`src/rtl/game_pkg.sv`:
```
// game_pkg: round-state encodings, score format and LFSR step shared by the game stages
package game_pkg;
  localparam logic [1:0] ST_IDLE = 2'd0;
  localparam logic [1:0] ST_WAIT = 2'd1;
  localparam logic [1:0] ST_REACT = 2'd2;
  localparam logic [1:0] ST_DONE = 2'd3;
  localparam int SCORE_W = 14;
  localparam int SCORE_MAX = 9999;
  typedef enum logic [1:0] {
    S_IDLE = ST_IDLE,
    S_WAIT = ST_WAIT,
    S_REACT = ST_REACT,
    S_DONE = ST_DONE
  } state_t;
  // Fibonacci LFSR, taps 16,14,13,11
  function automatic logic [15:0] lfsr_next(input logic [15:0] s);
    return {s[14:0], s[15] ^ s[13] ^ s[12] ^ s[10]};
  endfunction
endpackage

```
`src/rtl/ms_tick_gen.sv`:
```
// ms_tick_gen: one-cycle tick every TICK_DIV clocks, restartable by clr
module ms_tick_gen #(
  parameter int TICK_DIV = 50000
) (
  input  logic iCLK,
  input  logic iRST,
  input  logic clr,
  output logic tick
);
  localparam int W = $clog2(TICK_DIV + 1);
  logic [W-1:0] r_cnt;
  assign tick = r_cnt == W'(TICK_DIV - 1);
  always_ff @(posedge iCLK) begin
    r_cnt <= (iRST || clr || tick) ? '0 : r_cnt + 1'b1;
  end
endmodule

```
`src/rtl/reaction_timer.sv`:
```
// reaction_timer: round FSM (idle, random wait, react, done) measuring reaction time in ms
module reaction_timer #(
  parameter int TICK_DIV = 50000,
  parameter int MIN_DELAY_MS = 1000,
  parameter int SCORE_MAX = game_pkg::SCORE_MAX,
  parameter logic [15:0] LFSR_SEED = 16'hACE1
) (
  input  logic                          iCLK,
  input  logic                          iRST,
  input  logic                          start_btn,
  input  logic                          react_btn,
  output logic [1:0]                    state,
  output logic [game_pkg::SCORE_W-1:0]  current_score,
  output logic                          led_go,
  output logic                          false_start
);
  import game_pkg::*;
  state_t r_state, w_state_n;
  logic [11:0] r_delay, w_delay_n;
  logic [SCORE_W-1:0] r_score, w_score_n, w_score_inc;
  logic r_fs, w_fs_n;
  logic [15:0] r_lfsr;
  logic r_start_q, r_react_q, r_start_e, r_react_e;
  logic w_tick;

  ms_tick_gen #(.TICK_DIV(TICK_DIV)) u_tick (
    .iCLK(iCLK),
    .iRST(iRST),
    .clr (w_state_n != r_state),
    .tick(w_tick)
  );

  assign w_score_inc = r_score + 1'b1;

  // react_edge is checked before tick so a press on a tick cycle never adds a ms
  always_comb begin
    w_state_n = r_state;
    w_delay_n = r_delay;
    w_score_n = r_score;
    w_fs_n = r_fs;
    case (r_state)
      S_IDLE: if (r_start_e) begin
        w_state_n = S_WAIT;
        w_delay_n = 12'(MIN_DELAY_MS) + 12'(r_lfsr[10:0]);
        w_score_n = '0;
        w_fs_n = 1'b0;
      end
      S_WAIT: if (r_react_e) begin
        w_state_n = S_DONE;
        w_score_n = SCORE_W'(SCORE_MAX);
        w_fs_n = 1'b1;
      end else if (w_tick) begin
        w_delay_n = r_delay - 1'b1;
        w_state_n = r_delay == 12'd1 ? S_REACT : S_WAIT;
      end
      S_REACT: if (r_react_e) begin
        w_state_n = S_DONE;
      end else if (w_tick) begin
        w_score_n = w_score_inc;
        w_state_n = w_score_inc == SCORE_W'(SCORE_MAX) ? S_DONE : S_REACT;
      end
      S_DONE: w_state_n = r_start_e ? S_IDLE : S_DONE;
    endcase
  end

  always_ff @(posedge iCLK) begin
    if (iRST) begin
      r_state <= S_IDLE;
      r_delay <= '0;
      r_score <= '0;
      r_fs <= 1'b0;
      r_lfsr <= LFSR_SEED;
      r_start_q <= 1'b0;
      r_react_q <= 1'b0;
      r_start_e <= 1'b0;
      r_react_e <= 1'b0;
    end else begin
      r_state <= w_state_n;
      r_delay <= w_delay_n;
      r_score <= w_score_n;
      r_fs <= w_fs_n;
      r_lfsr <= lfsr_next(r_lfsr);
      r_start_q <= start_btn;
      r_react_q <= react_btn;
      r_start_e <= start_btn & ~r_start_q;
      r_react_e <= react_btn & ~r_react_q;
    end
  end

  assign state = r_state;
  assign current_score = r_score;
  assign led_go = r_state == S_REACT;
  assign false_start = r_fs;
endmodule
```
`config.mk`:
```
export PLATFORM = asap7
export DESIGN_NAME = reaction_timer
export DESIGN_NICKNAME = d
export VERILOG_FILES = /design/src/rtl/game_pkg.sv /design/src/rtl/ms_tick_gen.sv /design/src/rtl/reaction_timer.sv
export SDC_FILE = /design/constraint.sdc
export NUM_CORES = 1
export LEC_CHECK = 0
export BUFFER_PORTS_ARGS = -buffer_cell BUFx2_ASAP7_75t_R
export CORE_MARGIN = 1.5
export CORE_UTILIZATION = 60
export CORNER = TC
export DETAILED_ROUTE_END_ITERATION = 10
export GPL_ROUTABILITY_DRIVEN = 0
export PLACE_DENSITY = 0.82
export RECOVER_POWER = 25
export SLEW_MARGIN = 20
export SYNTH_ARGS = -nofsm -noshare
export SYNTH_HDL_FRONTEND = slang
export SYNTH_HIERARCHICAL = 1
export SYNTH_MINIMUM_KEEP_SIZE = 0
export SYNTH_SLANG_ARGS = --single-unit
```
`constraint.sdc`:
```
# times in ps, capacitances in fF
create_clock -name iCLK -period 420 [get_ports iCLK]
set_clock_uncertainty 15 [all_clocks]
set_input_delay 42 -clock iCLK [delete_from_list [all_inputs] [get_ports iCLK]]
set_output_delay 42 -clock iCLK [all_outputs]
set_load 0.5 [all_outputs]
```
==> results.cfg, run 1 <==
[clock_network]
cts_resized = 0
cts_buffers = 9
h-tree-depth = 3
clk_path_buf_depth = 2
hold_buffers = 4
clk_latency_ps = 63
clkTransAtPathRegs_ps = 32
cts_tree = built
clockRootBuffer = BUFx2
cts_sinks = 65
post-cts-setup-buffer-count = 0

[setup_path]
cp-end-kind = flip-flop
crit_fanout = 16
timing_worst_setup_path_type = reg -> reg
start_kind = flip-flop
cp.required_ps = 469
critical_path_arrival_ps = 459
ff2ff_path_depth = 10

[floorplan]
core_sq_um = 80.35
initial_core_util_pct = 60.97
die_x_microns = 12.04
num_rows = 33
ios = 22
die_y_microns = 12.04
die-area_sq_um = 144.8

[timing]
fin_hold_ws_ps = 11.65
relSlewSlack_pct = 39.77
post-route-period-util_pct = 97.67
hold_viol_final = 0
max_freq_mhz = 2438
setup_slack_ps = 9.777
min_period_ps = 410.2
timing_worst_slew_pin_value_ps = 192.7
setup_tns_ps = 0
final_max_slew_viol_count = 0
setup_viol = 0
rsz0062_at_grt = false

[cells_and_area]
fin_nets = 403
instances_no_fill = 469
fillers = 429
fin_area_sq_um = 53.92
drive_gt1_share_pct = 30.27
area_growth_pct = 10.06
diodes = 0
final_core_util_pct = 67.10

[power_and_ir_drop]
leakage_nw = 48.83
total_power_uw = 403.9
power_density_mw_per_mm2 = 7492
peakVddDrop_mv = 2.107

[route]
ant_nets = 0
first_pass_iters = 4
wl_m4_microns = 68
vias = 3306
drc = 0
wl_microns = 797
vias_per_cell = 7.049
post_drt_wl_per_cell_microns = 1.699
routed-wl-m3_microns = 379
route.top_layer_used = M5
drt_iter0_drc = 104
drt-m2-wl_microns = 333

[yosys]
synthArstFlopShare_pct = 0
syn-instance-count = 371
ys_warn_count = 33
synth_flop_cell = DFFHQNx1
yosysSeqAreaShare_pct = 38.69
synth_area_leaders = DFFHQNx1, NAND2x1, AO21x1, AOI21x1, AND3x1
yosys.area.top_type = DFFHQNx1
avgSynthCellArea_sq_um = 0.1320
synthesis.nets = 375
synth.most_common_cell = DFFHQNx1
synth.distinct_cells = 40
yosysTopAreaCellShare_pct = 38.69
synthTopCellsByCount = DFFHQNx1, NAND2x1, AO21x1
syn-cell-area_sq_um = 48.99
ys_seq_elements = 65

[run]
cap_violations = 0

[placement]
placed_area_sq_um = 51.64
io_buffers = 21
place_hpwl_microns = 583.8
dp_slack_ps = 14.87
dp.cells = 450

[grt]
grt_pass1_wl_microns = 1349
grt_pass1_vias = 3045
grt_max_degree = 28
grt_usage_pct = 6.803
grt_overflow = 0

[worst_hold_path]
hold_path.class = in -> reg
hold_depth = 4

[outcome]
outcome = finished clean
-- area by class of cell --
class / count / area [sq um] / area share [%]
Multi-Input combinational cell: 261 / 27.06 / 50.19
Clock inverter: 2 / 0.1458 / 0.2704
Tap cell: 66 / 1.925 / 3.569
Sequential cell: 65 / 18.95 / 35.15
Inverter: 26 / 1.210 / 2.244
Clock buffer: 13 / 1.852 / 3.434
Timing Repair Buffer: 36 / 2.770 / 5.138
-- cell families (layout without fill, tap and decap cells) --
kind of cell | Yosys count | in the layout | share of synthesized area (%)
AND/OR/NAND/NOR | 150 | 150 | 28.42
AO/OA/AOI/OAI | 96 | 96 | 21.85
buffers and inverters | 45 | 77 | 6.071
XOR/XNOR | 15 | 15 | 4.970
flip-flops | 65 | 65 | 38.69
-- metal layers --
| metal | vias to the layer above | GRT usage, % |
|---|---|---|
| M4 | 24 | 1.838 |
| M2 | 1772 | 16.20 |
| M7 | - | 0 |
| M5 | 0 | 1.893 |
| M3 | 164 | 13.14 |
| M1 | 1346 | - |
| M6 | 0 | 0 |
-- worst max-delay path, cell delays in order, from the launching register on --
cell	delay, ps
DFFHQNx1	72
NOR3x1	18
AND5x1	45
AND5x1	48
AND5x1	44
AND4x1	32
OR2x2	22
AO21x2	22
AOI211x1	10
BUFx3	35
OA211x2	45
-- cells in the final DEF, fill, tap and decap left out, drive strengths merged --
| master | synthesis | layout |
|---|---|---|
| OA21 | 13 | 13 |
| OR5 | 2 | 2 |
| AND5 | 6 | 6 |
| AND3 | 24 | 24 |
| AND4 | 7 | 7 |
| BUF | 19 | 49 |
| NOR3 | 1 | 1 |
| XOR2 | 7 | 7 |
| DFFHQN | 65 | 65 |
| AOI211 | 5 | 5 |
| AO221 | 1 | 1 |
| NOR2 | 20 | 20 |
| OAI22 | 4 | 4 |
| INV | 26 | 28 |
| AOI21 | 20 | 20 |
| OR2 | 8 | 8 |
| AOI22 | 1 | 1 |
| OR4 | 7 | 7 |
| OA33 | 1 | 1 |
| AO21 | 29 | 29 |
| XNOR2 | 8 | 8 |
| OAI21 | 11 | 11 |
| OR3 | 22 | 22 |
| NAND2 | 34 | 34 |
| AO32 | 1 | 1 |
| OA211 | 9 | 9 |
| OA22 | 1 | 1 |
| AND2 | 19 | 19 |
-- sequential cells by signal, indices dropped and copies added (netlist names) --
| name | count |
|---|---|
| r_lfsr | 16 |
| u_tick/r_cnt | 16 |
| current_score | 14 |
| r_delay | 12 |
| state | 2 |
| false_start | 1 |
| r_react_e | 1 |
| r_react_q | 1 |
| r_start_e | 1 |
| r_start_q | 1 |
-- report_power, final --
part | internal [mW] | switching [mW]
registers | 0.191 | 0.00816
logic | 0.0269 | 0.0266
clock network | 0.0846 | 0.0671
total | 0.302 | 0.102
-- path summary, 6_finish.rpt --
| kind | start | end | slack, ps |
|---|---|---|---|
| setup / recovery | u_tick/r_cnt[2] | u_tick/r_cnt[13] | 10 |
| hold / removal | react_btn | r_react_e | 12 |
| setup reg to reg | u_tick/r_cnt[2] | u_tick/r_cnt[13] | 10 |
| hold reg to reg | r_lfsr[14] | r_lfsr[15] | 25 |
Note: power is estimated with default switching activity, not from simulation.
==> run 2, diff against run 1 <==
CTS_CLUSTER_DIAMETER = 15   (was default)
clock period = 468 ps   (was 420 ps; I/O delays follow)
==> results.cfg, run 2 (synthesis gave the netlist of run 1 again) <==
[outcome]
outcome = finished clean

[floorplan]
core_sq_um = 80.35
die-area_sq_um = 144.8
initial_core_util_pct = 60.97
die_y_microns = 12.04
num_rows = 33
die_x_microns = 12.04
ios = 22

[route]
ant_nets = 0
drt_iter0_drc = 124
drc = 0
vias_per_cell = 7.316
first_pass_iters = 4
vias = 3402
post_drt_wl_per_cell_microns = 1.740
wl_microns = 809

[clock_network]
cts_resized = 0
cts_tree = built
hold_buffers = 4
cts_buffers = 9
clkTransAtPathRegs_ps = 38
cts_sinks = 65
clk_path_buf_depth = 2
h-tree-depth = 3
post-cts-setup-buffer-count = 0
clockRootBuffer = BUFx2
clk_latency_ps = 65

[timing]
post-route-period-util_pct = 90.56
min_period_ps = 423.8
setup_viol = 0
hold_viol_final = 0
final_max_slew_viol_count = 0
rsz0062_at_grt = false
max_freq_mhz = 2359
setup_tns_ps = 0
timing_worst_slew_pin_value_ps = 199.2
relSlewSlack_pct = 37.76

[cells_and_area]
drive_gt1_share_pct = 29.57
final_core_util_pct = 66.45
layout_commonest_cell = DFFHQNx1
area_growth_pct = 8.988
final_cell_mix = DFFHQNx1, BUFx2, NAND2x1
fin_nets = 398
diodes = 0

[setup_path]
r2r_start = u_tick/r_cnt[1]
start_kind = flip-flop
ff2ff_path_depth = 10
crit_fanout = 16
worst_r2r_endpoint = u_tick/r_cnt[13]
rrSetupSlack_ps = 44
timing_worst_setup_path_type = reg -> reg
cp-end-kind = flip-flop
cp.required_ps = 513
critical_path_arrival_ps = 469

[worst_hold_path]
holdPathEnd = r_react_q
hold_depth = 4
hold_path.class = in -> reg
hp-start = react_btn

[power_and_ir_drop]
power_density_mw_per_mm2 = 6715
peakVddDrop_mv = 1.910
leakage_nw = 47.62

[run]
cap_violations = 0

[grt]
grt_usage_pct = 6.879
grt_overflow = 0
grt_pass1_wl_microns = 1366
grt_pass1_vias = 3047
grt_max_degree = 28

[placement]
place_hpwl_microns = 561.5
io_buffers = 21
[run 2: critical path: stages, from the launching register on]
cell and delay, ps:
DFFHQNx1 77, NOR3x1 19, AND5x1 46, AND5x1 49
AND5x1 44, AND4x1 30, OR2x2 22, AO21x2 22
AOI211x1 10, BUFx3 38, OA211x2 44
[run 2: routing by layer]
layer	track usage (%)	wire length, microns	vias to the layer above
M3	13.45	389	175
M6	0	0	0
M1	-	-	1336
M4	1.784	65	25
M7	0	0	-
M2	16.25	338	1866
M5	1.921	17	0
[run 2: layout make-up]
type	instances	area, sq um
fill	446	26.96
timing repair buffer	31	2.289
clock buffer	12	1.604
clock inverter	4	0.3499
multi-input combinational	261	27.06
inverter	26	1.210
sequential	65	18.95
tap	66	1.925
[run 2: how the worst max path moves through the flow]
stage / start / to / slack (ps)
detailed placement: u_tick/r_cnt[0] / u_tick/r_cnt[13] / 57
finish: u_tick/r_cnt[1] / u_tick/r_cnt[13] / 44
global route: u_tick/r_cnt[1] / u_tick/r_cnt[13] / 36
CTS: u_tick/r_cnt[1] / u_tick/r_cnt[13] / 48
floorplan: u_tick/r_cnt[1] / u_tick/r_cnt[8] / 69
global placement: u_tick/r_cnt[0] / u_tick/r_cnt[13] / 61
[run 2: power breakdown]
part           total [mW]  leakage [nW]  switching (mW)  internal [mW]
Sequential          0.179          14.4         0.00834          0.171
Clock               0.133          2.52          0.0654         0.0680
Combinational      0.0459          30.7          0.0228         0.0230
[run 2: per-stage QoR]
step,area (sq um),cells,hold WS (ps),total power [mW],setup slack [ps]
after detailed placement,51.03,443,31.12,0.2314,57.46
after global placement,51.03,443,31.27,0.2309,61.28
final,53.39,465,19.19,0.3586,44.17
after floorplan,48.99,371,30.68,0.2279,69.30
after global routing,53.39,465,16.15,0.3668,35.81
after CTS,53.28,463,0.7113,0.3588,47.86
